This run uses the IHP SG13G2 PDK with a modified .lib file. The gates' delay, capacitance and power values were changed, so the results differ from those of the original IHP SG13G2. The other PDK files (.lef, .gds, wire RC) are unchanged.

**src/rtl/ysyx_22050078_mem_arb.sv**
```systemverilog
// Round-robin arbiter sharing one memory port between IFU (read-only) and LSU.
// One transaction in flight; the response is routed to its owner, and WAIT is bounded by TIMEOUT.
module ysyx_22050078_mem_arb #(
  parameter int ADDR_W  = 64,
  parameter int DATA_W  = 64,
  parameter int TIMEOUT = 256
) (
  input  logic                  clk,
  input  logic                  rst_n,
  input  logic                  ifu_req_valid,
  output logic                  ifu_req_ready,
  input  logic [ADDR_W-1:0]     ifu_addr,
  output logic                  ifu_rsp_valid,
  output logic [DATA_W-1:0]     ifu_rsp_data,
  output logic                  ifu_rsp_err,
  input  logic                  lsu_req_valid,
  output logic                  lsu_req_ready,
  input  logic [ADDR_W-1:0]     lsu_addr,
  input  logic                  lsu_wen,
  input  logic [DATA_W-1:0]     lsu_wdata,
  input  logic [DATA_W/8-1:0]   lsu_wmask,
  output logic                  lsu_rsp_valid,
  output logic [DATA_W-1:0]     lsu_rsp_data,
  output logic                  lsu_rsp_err,
  output logic                  m_req_valid,
  input  logic                  m_req_ready,
  output logic [ADDR_W-1:0]     m_addr,
  output logic                  m_wen,
  output logic [DATA_W-1:0]     m_wdata,
  output logic [DATA_W/8-1:0]   m_wmask,
  input  logic                  m_rsp_valid,
  input  logic [DATA_W-1:0]     m_rsp_data,
  output logic                  spurious_err
);

  typedef enum logic [1:0] {S_IDLE = 2'd0, S_REQ = 2'd1, S_WAIT = 2'd2} state_t;

  localparam int              CNT_W    = (TIMEOUT > 0) ? $clog2(TIMEOUT + 1) : 1;
  localparam logic [CNT_W-1:0] CNT_LAST = CNT_W'((TIMEOUT > 0) ? TIMEOUT - 1 : 0);
  localparam bit              TO_EN    = (TIMEOUT > 0);

  state_t           state;
  logic             owner_lsu;
  logic             last_lsu;
  logic [CNT_W-1:0] cnt;

  logic grant_lsu, grant_ifu;
  logic timeout_hit, rsp_fire;

  // On a tie the requester that did not win last time gets the port.
  assign grant_lsu = (state == S_IDLE) && lsu_req_valid && !(ifu_req_valid && last_lsu);
  assign grant_ifu = (state == S_IDLE) && ifu_req_valid && !grant_lsu;

  assign ifu_req_ready = grant_ifu;
  assign lsu_req_ready = grant_lsu;
  assign m_req_valid   = (state == S_REQ);

  assign timeout_hit = TO_EN && (cnt == CNT_LAST);
  assign rsp_fire    = (state == S_WAIT) && (m_rsp_valid || timeout_hit);

  // A real response always takes priority over an abort in the same cycle.
  assign ifu_rsp_valid = rsp_fire && !owner_lsu;
  assign ifu_rsp_err   = ifu_rsp_valid && !m_rsp_valid;
  assign ifu_rsp_data  = (ifu_rsp_valid && m_rsp_valid) ? m_rsp_data : '0;
  assign lsu_rsp_valid = rsp_fire && owner_lsu;
  assign lsu_rsp_err   = lsu_rsp_valid && !m_rsp_valid;
  assign lsu_rsp_data  = (lsu_rsp_valid && m_rsp_valid) ? m_rsp_data : '0;

  always_ff @(posedge clk or negedge rst_n) begin
    if (!rst_n) begin
      state        <= S_IDLE;
      owner_lsu    <= 1'b0;
      last_lsu     <= 1'b0;
      cnt          <= '0;
      m_addr       <= '0;
      m_wen        <= 1'b0;
      m_wdata      <= '0;
      m_wmask      <= '0;
      spurious_err <= 1'b0;
    end else begin
      if (m_rsp_valid && (state != S_WAIT)) spurious_err <= 1'b1;
      case (state)
        S_IDLE: begin
          if (grant_lsu) begin
            m_addr    <= lsu_addr;
            m_wen     <= lsu_wen;
            m_wdata   <= lsu_wdata;
            m_wmask   <= lsu_wmask;
            owner_lsu <= 1'b1;
            last_lsu  <= 1'b1;
            state     <= S_REQ;
          end else if (grant_ifu) begin
            m_addr    <= ifu_addr;
            m_wen     <= 1'b0;
            m_wdata   <= '0;
            m_wmask   <= '0;
            owner_lsu <= 1'b0;
            last_lsu  <= 1'b0;
            state     <= S_REQ;
          end
        end
        S_REQ: begin
          if (m_req_ready) begin
            state <= S_WAIT;
            cnt   <= '0;
          end
        end
        S_WAIT: begin
          if (rsp_fire) state <= S_IDLE;
          else          cnt   <= cnt + CNT_W'(1);
        end
        default: state <= S_IDLE;
      endcase
    end
  end

endmodule
```
**config.mk**
```make
export PLATFORM = ihp-sg13g2
export DESIGN_NAME = ysyx_22050078_mem_arb
export DESIGN_NICKNAME = d
export VERILOG_FILES = /design/src/rtl/ysyx_22050078_mem_arb.sv
export SDC_FILE = /design/constraint.sdc
export NUM_CORES = 1
export LEC_CHECK = 0
export ABC_AREA = 1
export BUFFER_PORTS_ARGS = -buffer_cell sg13g2_buf_2
export CORE_MARGIN = 24
export CORE_UTILIZATION = 35
export DETAILED_ROUTE_END_ITERATION = 7
export GPL_TIMING_DRIVEN = 1
export LIB_FILES = /design/modified/sg13g2_stdcell_typ_1p20V_25C.lib
export PLACE_DENSITY_LB_ADDON = 0.08
export SETUP_SLACK_MARGIN = 0.15
export SKIP_LAST_GASP = 1
export SYNTH_ARGS = -nofsm -noshare
export SYNTH_HDL_FRONTEND = slang
export SYNTH_SLANG_ARGS = --single-unit
```
**constraint.sdc**
```tcl
create_clock -name clk -period 2.8 [get_ports clk]
set_clock_uncertainty 0.2 [all_clocks]
set_input_delay 0.14 -clock clk [delete_from_list [all_inputs] [get_ports clk]]
set_output_delay 0.14 -clock clk [all_outputs]
set_load 0.05 [all_outputs]
```
**ihp-sg13g2_excerpts/config.mk**
```make
# From ihp-sg13g2/config.mk (excerpt)
# A value set with ?= is a default, which the design's own settings replace.
export DONT_USE_CELLS += \
sg13g2_lgcp_1 \
sg13g2_sighold \
sg13g2_slgcp_1 \
sg13g2_dfrbp_2
export IO_PLACER_V ?= Metal2
export IO_PLACER_H ?= Metal3
export MIN_ROUTING_LAYER    ?= Metal2
export MAX_ROUTING_LAYER    ?= Metal5
```
**ihp-sg13g2_excerpts/tech.lef**
```lef
# From ihp-sg13g2/lef/sg13g2_tech.lef (excerpt)
LAYER Metal1
  TYPE ROUTING ;
  DIRECTION HORIZONTAL ;
  PITCH 0.42 ;
  WIDTH 0.16 ;
END Metal1
LAYER Metal2
  TYPE ROUTING ;
  DIRECTION VERTICAL ;
  PITCH 0.48 ;
  WIDTH 0.20 ;
END Metal2
LAYER Metal3
  TYPE ROUTING ;
  DIRECTION HORIZONTAL ;
  PITCH 0.42 ;
  WIDTH 0.20 ;
END Metal3
LAYER Metal4
  TYPE ROUTING ;
  DIRECTION VERTICAL ;
  PITCH 0.48 ;
  WIDTH 0.20 ;
END Metal4
LAYER Metal5
  TYPE ROUTING ;
  DIRECTION HORIZONTAL ;
  PITCH 0.42 ;
  WIDTH 0.20 ;
END Metal5
# From ihp-sg13g2/lef/sg13g2_stdcell.lef (excerpt)
SITE CoreSite
  CLASS CORE ;
  SIZE 0.48 BY 3.78 ;
END CoreSite
```
**ihp-sg13g2_excerpts/setRC.tcl**
```tcl
# From ihp-sg13g2/setRC.tcl (excerpt)
# kohm/um and pF/um, for estimates until the routed wires are extracted.
set_layer_rc -layer Metal2 -resistance 2.53519E-03 -capacitance 1.69121E-04
set_layer_rc -layer Metal3 -resistance 1.54329E-03 -capacitance 1.82832E-04
set_layer_rc -layer Metal4 -resistance 6.31424E-04 -capacitance 1.66454E-04
set_layer_rc -layer Metal5 -resistance 6.84051E-04 -capacitance 8.57431E-05
set_wire_rc -signal -resistance 2.07259E-03 -capacitance 1.73072E-04
set_wire_rc -clock -resistance 2.48603E-03 -capacitance 1.44812E-04
```
**ihp-sg13g2_excerpts/modified/cells.lib**
```liberty
/* modified .lib: these are not the original PDK's values */
/* An excerpt, not the whole library; the values are the modified ones that the flow read. Cells:
   for some kinds of gate, the type with the most total area after synthesis of run 1. Some cells of
   the worst setup path after layout of run 1 are included. Some of that path's arcs have their
   delay table, with only the index points near the path's slews and loads. The other tables are
   samples, cut to their first index points. Everything else is left out. */
/* /design/modified/sg13g2_stdcell_typ_1p20V_25C.lib (modified) */
library (sg13g2_stdcell_typ_1p20V_25C) {
  delay_model : table_lookup;
  capacitive_load_unit (1,pf);
  leakage_power_unit : "1pW";
  time_unit : "1ns";
  voltage_unit : "1V";
  nom_voltage : 1.2;
  power_lut_template (POWER_7x7ds1) {
    variable_1 : input_transition_time;
    variable_2 : total_output_net_capacitance;
  }
  lu_table_template (TIMING_DELAY_7x7ds1) {
    variable_1 : input_net_transition;
    variable_2 : total_output_net_capacitance;
  }
  power_lut_template (passive_POWER_7x1ds1) {
    variable_1 : input_transition_time;
  }
  cell (sg13g2_a21oi_1) {
    area : 9.072;
    pin (Y) {
      direction : "output";
      function : "!((A1*A2)+B1)";
      max_capacitance : 0.3;
      timing () {
        related_pin : "A2";
        timing_sense : negative_unate;
        timing_type : combinational;
        cell_rise (TIMING_DELAY_7x7ds1) {
          index_1 ("0.0186, 0.0966, 0.174");
          index_2 ("0.001, 0.0234");
          values ( \
            "0.042308, 0.143567", \
            "0.0640059, 0.16912", \
            "0.0771047, 0.190557" \
          );
        }
      }
    }
    pin (A1) {
      direction : "input";
      capacitance : 0.00210974;
      rise_capacitance : 0.00209014;
      fall_capacitance : 0.00212934;
    }
    pin (A2) {
      direction : "input";
      capacitance : 0.00213464;
      rise_capacitance : 0.00216707;
      fall_capacitance : 0.00210221;
    }
    pin (B1) {
      direction : "input";
      capacitance : 0.0020148;
      rise_capacitance : 0.00206416;
      fall_capacitance : 0.00196545;
    }
  }
  cell (sg13g2_a22oi_1) {
    area : 10.8486;
    cell_leakage_power : 101.371;
    pin (Y) {
      direction : "output";
      function : "!((A1*A2)+(B1*B2))";
      max_capacitance : 0.3;
      internal_power () {
        related_pin : "B2";
        rise_power (POWER_7x7ds1) {
          index_1 ("0.0186, 0.0966, 0.174");
          index_2 ("0.001, 0.0234");
          values ( \
            "0.0027888, 0.00305214", \
            "0.00250341, 0.00280845", \
            "0.00255989, 0.00278753" \
          );
        }
      }
    }
    pin (A1) {
      direction : "input";
      capacitance : 0.00217253;
      rise_capacitance : 0.0021564;
      fall_capacitance : 0.00218865;
    }
    pin (A2) {
      direction : "input";
      capacitance : 0.00216698;
      rise_capacitance : 0.00220294;
      fall_capacitance : 0.00213103;
    }
    pin (B1) {
      direction : "input";
      capacitance : 0.00212651;
      rise_capacitance : 0.00222253;
      fall_capacitance : 0.00203049;
    }
    pin (B2) {
      direction : "input";
      capacitance : 0.00211077;
      rise_capacitance : 0.00215515;
      fall_capacitance : 0.0020664;
    }
  }
  cell (sg13g2_buf_1) {
    area : 7.2576;
    pin (X) {
      direction : "output";
      function : "A";
      max_capacitance : 0.3;
      timing () {
        related_pin : "A";
        timing_sense : positive_unate;
        timing_type : combinational;
        cell_rise (TIMING_DELAY_7x7ds1) {
          index_1 ("0.0186, 0.0966, 0.174, 0.3294");
          index_2 ("0.0234, 0.039");
          values ( \
            "0.0991709, 0.136646", \
            "0.128336, 0.165872", \
            "0.14687, 0.184335", \
            "0.174325, 0.21172" \
          );
        }
      }
    }
    pin (A) {
      direction : "input";
      capacitance : 0.00172018;
      rise_capacitance : 0.00174247;
      fall_capacitance : 0.00169788;
    }
  }
  cell (sg13g2_buf_2) {
    area : 9.072;
    pin (X) {
      direction : "output";
      function : "A";
      max_capacitance : 0.6;
      timing () {
        related_pin : "A";
        timing_sense : positive_unate;
        timing_type : combinational;
        cell_fall (TIMING_DELAY_7x7ds1) {
          index_1 ("0.0186, 0.0966");
          index_2 ("0.001, 0.0468");
          values ( \
            "0.052501, 0.105408", \
            "0.0837027, 0.137728" \
          );
        }
      }
    }
    pin (A) {
      direction : "input";
      capacitance : 0.00199064;
      rise_capacitance : 0.00202388;
      fall_capacitance : 0.0019574;
    }
  }
  cell (sg13g2_buf_4) {
    area : 14.5152;
    cell_leakage_power : 236.148;
    pin (X) {
      direction : "output";
      function : "A";
      max_capacitance : 1.2;
    }
    pin (A) {
      direction : "input";
      capacitance : 0.00281363;
      rise_capacitance : 0.00293299;
      fall_capacitance : 0.00269428;
    }
  }
  cell (sg13g2_dfrbpq_1) {
    area : 48.9888;
    cell_leakage_power : 214.417;
    pin (Q) {
      direction : "output";
      function : "IQ";
      max_capacitance : 0.3;
      timing () {
        related_pin : "CLK";
        timing_sense : non_unate;
        timing_type : rising_edge;
        cell_rise (TIMING_DELAY_7x7ds1) {
          index_1 ("0.0186, 0.0966, 0.174");
          index_2 ("0.001, 0.0234");
          values ( \
            "0.189138, 0.268083", \
            "0.234598, 0.314239", \
            "0.265658, 0.345152" \
          );
        }
      }
    }
    pin (CLK) {
      direction : "input";
      capacitance : 0.00210496;
      rise_capacitance : 0.00225671;
      fall_capacitance : 0.00192791;
      internal_power () {
        rise_power (passive_POWER_7x1ds1) {
          index_1 ("0.0186, 0.0966");
          values ( \
            "0.013698, 0.013219" \
          );
        }
      }
    }
    pin (D) {
      direction : "input";
      capacitance : 0.00107891;
      rise_capacitance : 0.00107124;
      fall_capacitance : 0.00108659;
    }
    pin (RESET_B) {
      direction : "input";
      capacitance : 0.00386586;
      rise_capacitance : 0.00387341;
      fall_capacitance : 0.00385957;
    }
    ff (IQ,IQN) {
      clear : "RESET_B'";
      clocked_on : "CLK";
      next_state : "D";
    }
  }
  cell (sg13g2_dlygate4sd3_1) {
    area : 16.3296;
    pin (X) {
      direction : "output";
      function : "A";
      max_capacitance : 0.3;
      timing () {
        related_pin : "A";
        timing_sense : positive_unate;
        timing_type : combinational;
        cell_fall (TIMING_DELAY_7x7ds1) {
          index_1 ("0.0186, 0.0966");
          index_2 ("0.001, 0.0234, 0.039");
          values ( \
            "0.30868, 0.375865, 0.409812", \
            "0.345784, 0.412949, 0.446452" \
          );
        }
      }
    }
    pin (A) {
      direction : "input";
      capacitance : 0.00114133;
      rise_capacitance : 0.0011272;
      fall_capacitance : 0.00115547;
    }
  }
  cell (sg13g2_inv_1) {
    area : 5.4432;
    cell_leakage_power : 53.5527;
    pin (Y) {
      direction : "output";
      function : "!(A)";
      max_capacitance : 0.3;
      internal_power () {
        related_pin : "A";
        rise_power (POWER_7x7ds1) {
          index_1 ("0.0186, 0.0966, 0.174");
          index_2 ("0.001, 0.0234");
          values ( \
            "0.001488, 0.00191348", \
            "0.00148756, 0.00167663", \
            "0.00166737, 0.00162205" \
          );
        }
      }
    }
    pin (A) {
      direction : "input";
      capacitance : 0.00223661;
      rise_capacitance : 0.00227698;
      fall_capacitance : 0.00219625;
    }
  }
  cell (sg13g2_inv_2) {
    area : 7.2576;
    pin (Y) {
      direction : "output";
      function : "!(A)";
      max_capacitance : 0.6;
      timing () {
        related_pin : "A";
        timing_sense : negative_unate;
        timing_type : combinational;
        cell_rise (TIMING_DELAY_7x7ds1) {
          index_1 ("0.0966, 0.174");
          index_2 ("0.001, 0.0468");
          values ( \
            "0.0444358, 0.167265", \
            "0.054551, 0.211339" \
          );
        }
      }
    }
    pin (A) {
      direction : "input";
      capacitance : 0.00442641;
      rise_capacitance : 0.00450559;
      fall_capacitance : 0.00434721;
    }
  }
  cell (sg13g2_nand3_1) {
    area : 9.072;
    cell_leakage_power : 52.3109;
    pin (Y) {
      direction : "output";
      function : "!(A*B*C)";
      max_capacitance : 0.3;
      timing () {
        related_pin : "A";
        timing_sense : negative_unate;
        timing_type : combinational;
        cell_fall (TIMING_DELAY_7x7ds1) {
          index_1 ("0.0186, 0.0966, 0.174");
          index_2 ("0.001, 0.0234");
          values ( \
            "0.0492012, 0.201872", \
            "0.0777511, 0.243131", \
            "0.0959092, 0.282608" \
          );
        }
      }
    }
    pin (A) {
      direction : "input";
      capacitance : 0.0024766;
      rise_capacitance : 0.00250754;
      fall_capacitance : 0.00244567;
    }
    pin (B) {
      direction : "input";
      capacitance : 0.00258816;
      rise_capacitance : 0.00267882;
      fall_capacitance : 0.0024975;
    }
    pin (C) {
      direction : "input";
      capacitance : 0.00256209;
      rise_capacitance : 0.00266621;
      fall_capacitance : 0.00245796;
    }
  }
  cell (sg13g2_nor2_1) {
    area : 7.2576;
    cell_leakage_power : 35.6571;
    pin (Y) {
      direction : "output";
      function : "!(A+B)";
      max_capacitance : 0.3;
      timing () {
        related_pin : "A";
        timing_sense : negative_unate;
        timing_type : combinational;
        cell_rise (TIMING_DELAY_7x7ds1) {
          index_1 ("0.0186, 0.0966, 0.174");
          index_2 ("0.001, 0.0234, 0.039");
          values ( \
            "0.0369142, 0.152167, 0.231172", \
            "0.0577373, 0.179555, 0.258826", \
            "0.0690518, 0.203452, 0.283735" \
          );
        }
      }
    }
    pin (A) {
      direction : "input";
      capacitance : 0.00234132;
      rise_capacitance : 0.00231938;
      fall_capacitance : 0.00236327;
    }
    pin (B) {
      direction : "input";
      capacitance : 0.00224768;
      rise_capacitance : 0.00230443;
      fall_capacitance : 0.00219091;
    }
  }
  cell (sg13g2_o21ai_1) {
    area : 9.072;
    cell_leakage_power : 102.578;
    pin (Y) {
      direction : "output";
      function : "!((A1+A2)*B1)";
      max_capacitance : 0.3;
      timing () {
        related_pin : "A1";
        timing_sense : negative_unate;
        timing_type : combinational;
        cell_rise (TIMING_DELAY_7x7ds1) {
          index_1 ("0.0186, 0.0966, 0.174");
          index_2 ("0.001, 0.0234");
          values ( \
            "0.082215, 0.275061", \
            "0.117278, 0.314919", \
            "0.140077, 0.349031" \
          );
        }
      }
    }
    pin (A1) {
      direction : "input";
      capacitance : 0.00333783;
      rise_capacitance : 0.00342954;
      fall_capacitance : 0.00324613;
    }
    pin (A2) {
      direction : "input";
      capacitance : 0.00330719;
      rise_capacitance : 0.00349226;
      fall_capacitance : 0.00312212;
    }
    pin (B1) {
      direction : "input";
      capacitance : 0.00317753;
      rise_capacitance : 0.00326662;
      fall_capacitance : 0.00308844;
    }
  }
}
```
The following results are with the modified .lib, not the original.
# The excerpt's cells in the synthesized netlist of run 1
# synth_cells_by_type
cell_type	count	total_area_um2
dfrbpq_1	150	7348.3
a22oi_1	137	1486.3
inv_1	215	1170.3
nor2_1	143	1037.8
o21ai_1	65	589.7
buf_4	13	188.7
buf_2	20	181.4
buf_1	20	145.2
nand3_1	4	36.3
inv_2	3	21.8
a21oi_1	2	18.1
other types (11)	55	656.8
total	827	12880.7

# Cell delays on the worst setup path of the routed design of run 1
# Extracted parasitics: loads include the wires, and delays are computed at the effective capacitance, not at the whole load.
# layout_path_start
path_type	input-to-output
input_arrival_ns	0.1400
# layout_arcs
cell_type	arc	edges	input_wire_delay_ns	input_slew_ns	output_load_pF	arc_delay_ns
dlygate4sd3_1	A to X	fall to fall	0.0000	0.0001	0.0063	0.3157
buf_2	A to X	fall to fall	0.0001	0.0394	0.0080	0.0690
a21oi_1	A2 to Y	fall to rise	0.0001	0.0223	0.0062	0.0666
dlygate4sd3_1	A to X	rise to rise	0.0000	0.0582	0.0046	0.3254
nand3_1	A to Y	rise to fall	0.0000	0.0346	0.0113	0.1267
inv_2	A to Y	fall to rise	0.0000	0.1354	0.0353	0.1533
buf_1	A to X	rise to rise	0.0013	0.1349	0.0348	0.1646
buf_1	A to X	rise to rise	0.0008	0.1271	0.0272	0.1445
buf_1	A to X	rise to rise	0.0003	0.1007	0.0278	0.1396
buf_1	A to X	rise to rise	0.0006	0.1028	0.0268	0.1377
buf_2	A to X	rise to rise	0.0004	0.0992	0.0546	0.1511
# layout_path_end
arrival_time_ns	1.9389
required_ns	2.4600
slack_ns	0.5211

The following results are with the modified .lib, not the original.
==> impl_metrics.csv, run 1 <==
group,metric,value,unit
run_status,status,"complete, but fails checks",
run_status,violations,"max-fanout violations",
drt,first_pass_iters,4,
cts,clkSinkCount,150,
layout,antenna_cells,0,
sta,max_freq,0.439,GHz
sta,min_period_over_period,0.814,
synthesis,synth_cells,827,
global_route,overflow,0,
place,gp_congestion,0.789,
cts,numCtsBuffers,49,
layout,drive_gt1_frac,0.373,
global_route,grt_start_max_net_pins,17,
drt,wl_per_cell,33.1,microns
worst_setup_path,max_stage_delay,330,ps
drt,drc,0,
drt,wl_metal2,26400,microns
synthesis,synthesis.area,0.0129,sq mm
floorplanning,rows,50,
place,hpwlAfterDp,44700,microns
synthesis,ys_seq_elements,150,
global_route,antenna_found_initial,0,
sta,period_needed,2280,ps
place,pre_cts_ws,986,ps
synthesis,syn_area_per_cell,15.6,sq um
drt,wl,55700,microns
synthesis,synth_fp_nets,1098,
layout,fin_cells,1684,
floorplanning,die_area,0.0575,sq mm
layout,fillers,1830,
worst_setup_path,crit_path_start_kind,"input pin",
sta,fin_ws,521,ps
power,p_leak,591,nW
sta,hold_viol,0,
place,dpl_cell_area,0.0180,sq mm
cts,root_buffer,"buf_8",
drt,vias,9064,
worst_setup_path,crit_required,2460,ps
sta,setup_viol,0,
synthesis,ys_warn_count,1,
worst_setup_path,worstPathArrival,1940,ps
layout,stdcell_area,0.0229,sq mm
cts,cts_hold_buf,206,
power,p_per_area,546,mW/mm^2
cts,clk_path_buf_depth,3,
power,power.total,12.5,mW
global_route,grt_pass1_wl,77500,microns
sta,finalSetupTns,0,ps
cts,clk_pin_slew,20,ps
run,max_cap_viol_count,0,
sta,rsz0062_at_grt,"false",
layout,fin_nets,1947,
floorplanning,die_w,240,microns
worst_hold_path,hold_class,"reg2reg",
worst_setup_path,crit_top_cell,"buf_1",
cts,cts_setup_buffers,0,
cts,ctsResizeCount,0,
floorplanning,core,0.0362,sq mm
synthesis,synth_ff_type,"dfrbpq_1",
sta,relSlewSlack,0.853,
floorplanning,start_util,0.356,
drt,ant_nets,0,
floorplanning,num_tap_cells,0,
cts,clkLatencyLatePin,270,ps
worst_setup_path,crit_type,"in2out",
drt,drtIter0Drc,735,
cts,htreeDepth,5,
layout,areaGrowthSynthToFinish,77.8,%
drt,dr_wl_metal4,2220,microns
place,numPortBuffers,543,
drt,viasPerCell,5.38,
floorplanning,boundaryPins,544,
layout,layout_common_cells,"buf_2, inv_1, dlygate4sd3_1",
worst_setup_path,path_cells,"dlygate4sd3_1 -> buf_2 -> a21oi_1 -> dlygate4sd3_1 -> nand3_1 -> inv_2 -> buf_1 -> buf_1 -> buf_1 -> buf_1 -> buf_2",
sta,tightest_slew,368,ps
worst_hold_path,hold_depth,2,
place,dp.cells,1419,
global_route,grt_pass1_vias,9344,
worst_setup_path,crit_slowest_cell,"dlygate4sd3_1",
worst_setup_path,rr_worst_depth,10,
synthesis,ys_types,22,
worst_setup_path,endpoint_kind,"primary output",
layout,final_common_cell,"buf_2",
sta,drv_fanout,1,
synthesis,yosysSeqAreaShare,0.570,
floorplanning,die_y,240,microns
power,peakVddDrop,6.85,mV
global_route,track_usage,0.123,
cts,cts_tree,"done",
worst_setup_path,crit_fanout,8,
drt,metal3RoutedLength,26600,microns
sta,slew_violations,0,
-- cell families (layout without fill, tap and decap cells) --
family	Yosys count	in the layout	synth area share
compound gates	207	207	0.166
buf+inv	275	1132	0.139
flops	150	150	0.570
simple gates	195	195	0.125
-- area by class of cell --
class,instances,area [sq um],share of cell area
inverters,219,1200,0.0525
clock inverters,10,54.4,0.00238
clock buffers,49,1500,0.0656
multi-input cells,402,3750,0.164
repair buffers,854,9060,0.395
flip-flops and latches,150,7350,0.321
-- synth_stat cells, types with 3 or more instances --
cell type	n	share of area
buf_2	20	0.014
nand3_1	4	0.0028
inv_1	215	0.091
a22oi_1	137	0.12
nor2_1	143	0.081
buf_4	13	0.015
buf_8	3	0.0055
o21ai_1	65	0.046
buf_1	20	0.011
nor3_2	5	0.0063
nor3_1	17	0.012
nor2_2	19	0.016
dfrbpq_1	150	0.57
inv_2	3	0.0017
-- critical path: cells and delay by family --
kind | cells | cell delay, ps
AO/OA/AOI/OAI | 1 | 70
buffers and inverters | 9 | 1600
AND/OR/NAND/NOR | 1 | 130
-- routing by layer --
| metal | track usage | up-vias | share of wire |
|---|---|---|---|
| Metal5 | 0.00324 | - | 0.0085 |
| Metal4 | 0.00774 | 16 | 0.040 |
| Metal3 | 0.208 | 286 | 0.48 |
| Metal2 | 0.280 | 4296 | 0.47 |
| Metal1 | - | 4466 | - |
-- power breakdown --
group          switching (mW)  internal, mW
sequential              0.312          5.33
clock                   0.624          1.64
combinational            3.05          1.56
total                    3.98          8.54
-- stage by stage --
step	utilization	hold slack, ps
floorplan	-	57.4
global placement	0.497	99.9
detailed placement	0.497	99.3
CTS	0.633	107
global route	0.633	120
finish	0.633	104
-- path summary, 6_finish.rpt --
check | from | end | slack, ps
worst max-delay path | ifu_req_valid | lsu_req_ready | 520
worst min-delay path | spurious_err | spurious_err | 100
worst max register to register | last_lsu | m_addr[30] | 560
worst min register to register | spurious_err | spurious_err | 100
max in group asynchronous | rst_n | m_addr[14] | 1430
min in group asynchronous | rst_n | m_wdata[13] | 230
-- state kept, by name, indices dropped and copies added, names as in the netlist --
register and cells:
cnt 9, last_lsu 1, m_addr 64, m_wdata 64
m_wen 1, m_wmask 8, spurious_err 1, state 2
(Power assumes the default switching activity.)
==> run 2: changes to the inputs <==
- clock period: 2.8 -> 1.9 ns (I/O delays scaled with it)
The following results are with the modified .lib, not the original.
==> run 2 against run 1 <==
Via count is 1.8% higher. Largest cell class unchanged. Critical endpoint is now m_addr[55]. Worst setup slack got worse by 290 ps. Routed wire length up 0.85%. Sequential power is 47% higher. The run still ends with max-fanout violations unresolved. Cell count increased by 2.0%. Cell area up 1.3%.
==> impl_metrics.csv, run 2 (same netlist as run 1, synthesis figures left out) <==
group,metric,value,unit
layout,drive_gt1_frac,0.379,
run_status,violations,"max-fanout violations",
place,hpwlAfterDp,44400,microns
worst_hold_path,hold_path_startpoint,"lsu_req_valid",
place,dp.cells,1437,
run_status,status,"complete, but fails checks",
worst_hold_path,whs_endpoint,"m_addr[36]",
sta,max_freq,0.600,GHz
sta,hold_viol,0,
layout,antenna_cells,0,
place,numPortBuffers,543,
sta,timing.hold.ws,99.9,ps
worst_setup_path,crit_top_cell,"buf_2",
worst_setup_path,crit_path_start_kind,"flop",
worst_hold_path,hold_class,"in2reg",
cts,cts_tree,"done",
global_route,antenna_found_initial,0,
worst_setup_path,path_cells,"a21oi_1 -> nand3_1 -> buf_2 -> inv_4 -> buf_4 -> buf_2 -> buf_2 -> a22oi_1 -> dlygate4sd3_1 -> o21ai_1",
layout,fillers,1785,
drt,first_pass_iters,5,
cts,root_buffer,"buf_8",
layout,layout_common_cells,"buf_2, inv_1, dlygate4sd3_1",
power,power.total,18.4,mW
global_route,grt_pass1_vias,9454,
sta,rsz0062_at_grt,"true",
global_route,grt_pass1_wl,78400,microns
layout,fin_cells,1718,
sta,drv_fanout,1,
sta,slew_violations,0,
cts,clk_pin_slew,20,ps
global_route,track_usage,0.124,
worst_setup_path,crit_type,"reg2reg",
worst_setup_path,endpoint_kind,"flop",
layout,multi_input_comb_area,0.00375,sq mm
drt,vias,9229,
power,switchingPower,5.87,mW
layout,areaGrowthSynthToFinish,80.2,%
power,p_leak,587,nW
floorplanning,die_w,240,microns
floorplanning,core,0.0362,sq mm
floorplanning,die_y,240,microns
power,p_per_area,793,mW/mm^2
sta,finalSetupTns,0,ps
global_route,overflow,0,
drt,viasPerCell,5.37,
drt,wl_per_cell,32.7,microns
worst_setup_path,max_stage_delay,350,ps
power,p_seq_frac,0.451,
cts,htreeDepth,5,
worst_setup_path,rr_worst_depth,10,
sta,tightest_slew,188,ps
cts,clk_path_buf_depth,3,
layout,seqCellArea,0.00735,sq mm
power,combPwrFrac,0.368,
power,peakVddDrop,9.63,mV
global_route,grt_start_max_net_pins,17,
sta,setup_viol,0,
power,power_frac_clock,0.181,
layout,top_regs,"m_addr (64), m_wdata (64), cnt (9)",
floorplanning,die_area,0.0575,sq mm
run,max_cap_viol_count,0,
worst_hold_path,hold_depth,8,
drt,wl,56100,microns
cts,clkSinkCount,150,
drt,drtIter0Drc,721,
cts,numCtsBuffers,49,
floorplanning,boundaryPins,544,
layout,fin_nets,1981,
sta,relSlewSlack,0.925,
place,gp_congestion,0.754,
power,intPower,12.5,mW
drt,ant_nets,0,
drt,drc,0,
layout,final_common_cell,"buf_2",
floorplanning,rows,50,
floorplanning,start_util,0.356,
cts,clkLatencyLatePin,270,ps
worst_setup_path,r2r_end,"m_addr[55]",
sta,min_period_over_period,0.878,
worst_setup_path,crit_slowest_cell,"dlygate4sd3_1",
floorplanning,num_tap_cells,0,
sta,period_needed,1670,ps
power,swShare,0.319,
worst_setup_path,rrSetupSlack,230,ps
worst_setup_path,reg2reg_from,"last_lsu",
worst_setup_path,crit_required,1810,ps
worst_setup_path,worstPathArrival,1580,ps
worst_setup_path,crit_fanout,8,
[run 2: cell count changes in the layout (fill, tap and decap cells not counted), sizes merged]
cell  change
buf      +34
[run 2: per-layer routing]
| layer | routed length (microns) | track usage |
|---|---|---|
| Metal5 | 254 | 0.00222 |
| Metal4 | 2340 | 0.00631 |
| Metal3 | 26600 | 0.210 |
| Metal2 | 26900 | 0.286 |
[run 2: how the worst max path moves through the flow]
stage                  end  slack [ps]  cells after the start  startpoint
2_1_floorplan  ifu_rsp_err         310                      7      cnt[2]
3_3_place_gp    m_addr[38]         200                      7    state[1]
3_5_place_dp    m_addr[38]         180                      7    state[0]
4_1_cts         m_addr[46]         160                      8    state[1]
5_1_grt         m_addr[47]         130                     10    last_lsu
6_report        m_addr[55]         230                     10    last_lsu
[run 2: layout make-up]
class                   count  area share
clock buffers              49      0.0648
clock inverters            10     0.00234
inverters                 219      0.0521
multi-input cells         402       0.162
flip-flops and latches    150       0.317
repair buffers            888       0.403
[run 2: worst max-delay path: cells and delay by family, from the launching register on]
| kind | cells | cell delay, ps |
|---|---|---|
| compound gates | 3 | 200 |
| buf+inv | 6 | 790 |
| flops | 1 | 230 |
| simple gates | 1 | 90 |
[run 2: power by group through the flow]
stage	combinational (mW)	clock (mW)	sequential, mW
after detailed placement	6.27	0	8.29
after global routing	7.21	3.52	8.41
after CTS	6.71	3.36	8.30
after global placement	6.21	0	8.31
after floorplan	2.06	0	10.4
final	6.78	3.33	8.31
[run 2: per-stage QoR]
step	utilization	cell area (sq um)	setup slack, ps
after global placement	0.501	18100	198
after detailed placement	0.501	18100	176
after global routing	0.641	23200	127
after floorplan	-	12900	309
final	0.641	23200	232
after CTS	0.638	23100	159
[run 2: what timing repair did]
action,in CTS,in global routing
resized for setup,2,9
hold buffers,206,0
pin swaps,1,5
endpoints found under the setup margin,43,49
endpoints found under the hold margin,157,0
setup buffers,5,11
==> run 3: changes to the inputs <==
- SETUP_SLACK_MARGIN: 0.15 -> 0.4
The following results are with the modified .lib, not the original.
==> run 3 against run 2 <==
The flow still finishes with violations (max-fanout violations). Worst setup slack improved by 84 ps. Combinational power increased by 3%. Fmax increased by 5.3%. Clock-buffer cell count unchanged. Core utilization increased by 5.0 points. Clock power about the same. Non-clock buffer count increased by 1. Sequential share of layout area decreased by 2.3 points. Register-to-register slack improved by 80 ps. Sequential power about the same. Cell area increased by 7.8%. Global-route usage increased by 0.44 points.
==> impl_metrics.csv, run 3 (same netlist as run 1, synthesis figures left out) <==
group,metric,value,unit
worst_setup_path,crit_type,"reg2reg",
cts,clk_pin_slew,20,ps
power,peakVddDrop,11.0,mV
layout,fin_nets,1982,
floorplanning,start_util,0.356,
global_route,grt_start_max_net_pins,17,
global_route,overflow,0,
worst_hold_path,hold_depth,7,
layout,utilization,0.691,
cts,cts_tree,"done",
floorplanning,die_w,240,microns
worst_setup_path,crit_required,1840,ps
cts,clk_path_buf_depth,3,
drt,ant_nets,0,
layout,antenna_cells,0,
cts,clkSinkCount,150,
worst_setup_path,reg2reg_from,"cnt[1]",
sta,drv_fanout,1,
layout,final_common_cell,"buf_2",
sta,period_needed,1580,ps
worst_setup_path,rr_worst_depth,17,
power,p_per_area,744,mW/mm^2
global_route,grt_pass1_wl,81100,microns
worst_setup_path,worstPathArrival,1520,ps
worst_setup_path,r2r_end,"cnt[8]",
drt,wl,63000,microns
floorplanning,num_tap_cells,0,
floorplanning,die_area,0.0575,sq mm
drt,viasPerCell,5.72,
sta,slew_violations,0,
layout,drive_gt1_frac,0.439,
global_route,antenna_found_initial,0,
worst_setup_path,crit_fanout,3,
sta,finalSetupTns,0,ps
run_status,status,"complete, but fails checks",
global_route,track_usage,0.129,
worst_setup_path,crit_buf_inv,8,
worst_setup_path,max_stage_delay,230,ps
layout,top_regs,"m_addr (64), m_wdata (64), cnt (9)",
drt,first_pass_iters,5,
global_route,grt_pass1_vias,9775,
floorplanning,rows,50,
drt,drc,0,
sta,tightest_slew,203,ps
power,p_leak,583,nW
layout,layout_common_cells,"buf_2, inv_1, dlygate4sd3_1",
worst_hold_path,hold_path_startpoint,"lsu_req_valid",
cts,clkLatencyLatePin,280,ps
sta,setup_viol,0,
sta,max_freq,0.631,GHz
drt,vias,9838,
run_status,violations,"max-fanout violations",
worst_setup_path,rrSetupSlack,320,ps
cts,root_buffer,"buf_8",
layout,fillers,1528,
place,hpwlAfterDp,44600,microns
worst_setup_path,crit_top_cell,"buf_1",
worst_setup_path,crit_path_start_kind,"flop",
worst_setup_path,endpoint_kind,"flop",
place,numPortBuffers,543,
worst_setup_path,crit_slowest_cell,"dfrbpq_2",
worst_hold_path,hold_class,"in2reg",
cts,htreeDepth,5,
layout,multi_input_comb_area,0.00404,sq mm
drt,drtIter0Drc,1085,
worst_setup_path,crit_family,"simple AND/OR/NAND/NOR gates",
layout,seqCellArea,0.00736,sq mm
worst_setup_path,path_cells,"nand2_2 -> nor4_2 -> nand2_2 -> nor3_2 -> buf_1 -> buf_1 -> buf_1 -> buf_2 -> buf_1 -> buf_1 -> buf_1 -> buf_2 -> nor2_2 -> nor2_2 -> nor2_2 -> nor2_2 -> nor2_2",
worst_hold_path,whs_endpoint,"m_addr[56]",
sta,min_period_over_period,0.834,
drt,wl_per_cell,36.7,microns
floorplanning,die_y,240,microns
cts,numCtsBuffers,49,
place,gp_congestion,0.759,
floorplanning,core,0.0362,sq mm
sta,hold_viol,0,
sta,relSlewSlack,0.919,
run,max_cap_viol_count,0,
layout,areaGrowthSynthToFinish,94.2,%
sta,rsz0062_at_grt,"true",
floorplanning,boundaryPins,544,
==> run 3: cell count changes in the layout (fill, tap and decap cells not counted), sizes merged <==
cell / delta
buf: +1
==> run 3: where the power goes <==
group / switching, mW / total [mW] / internal (mW)
logic: 4.64 / 6.97 / 2.33
registers: 0.440 / 8.30 / 7.86
clock network: 0.911 / 3.33 / 2.42
total: 5.99 / 18.6 / 12.6
==> run 3: per-stage QoR <==
stage | setup slack (ps) | cell area, sq um | hold slack [ps] | total power [mW] | std cells
after floorplan | 412 | 12900 | 12.4 | 12.4 | 827
after CTS | 339 | 23600 | 49.9 | 18.3 | 1713
after global routing | 239 | 25000 | 63.3 | 19.3 | 1719
final | 316 | 25000 | 52.7 | 18.6 | 1719
after global placement | 415 | 18100 | 67.9 | 14.5 | 1428
after detailed placement | 368 | 18100 | 71.1 | 14.5 | 1428
==> run 3: worst register-to-register path, stage delays in order (launching register included) <==
cell and delay [ps]:
dfrbpq_2 230, nand2_2 70, nor4_2 140, nand2_2 90, nor3_2 90, buf_1 80
buf_1 60, buf_1 60, buf_2 60, buf_1 50, buf_1 50, buf_1 50
buf_2 60, nor2_2 30, nor2_2 40, nor2_2 30, nor2_2 50, nor2_2 20
==> run 3: area by class of cell <==
cell class / instances / share of cell area
repair buffers: 889 / 0.433
inverters: 219 / 0.0489
flip-flops and latches: 150 / 0.294
clock buffers: 49 / 0.0601
multi-input cells: 402 / 0.162
clock inverters: 10 / 0.00218
==> run 3: what timing repair did <==
item | CTS | global route
endpoints found under the hold margin | 144 | 0
hold buffers | 206 | 0
gates resized for setup | 87 | 245
setup buffers | 20 | 6
pin swaps | 6 | 16
gates cloned | 0 | 0
endpoints found under the setup margin | 168 | 226
==> run 3: worst max-delay path by stage <==
stage,from,endpoint,slack (ps),cells past startpoint
finish,cnt[1],cnt[8],320,17
global route,cnt[1],cnt[8],240,17
CTS,cnt[0],lsu_rsp_err,340,8
detailed placement,state[1],m_addr[12],370,6
global placement,state[1],m_addr[11],420,6
floorplan,cnt[2],ifu_rsp_err,410,7
==> run 3: layer usage <==
metal / part of all wire / wire length (microns) / track usage
Metal5: 0.012 / 756 / 0.00467
Metal4: 0.096 / 6020 / 0.0124
Metal3: 0.44 / 27500 / 0.211
Metal2: 0.46 / 28700 / 0.295
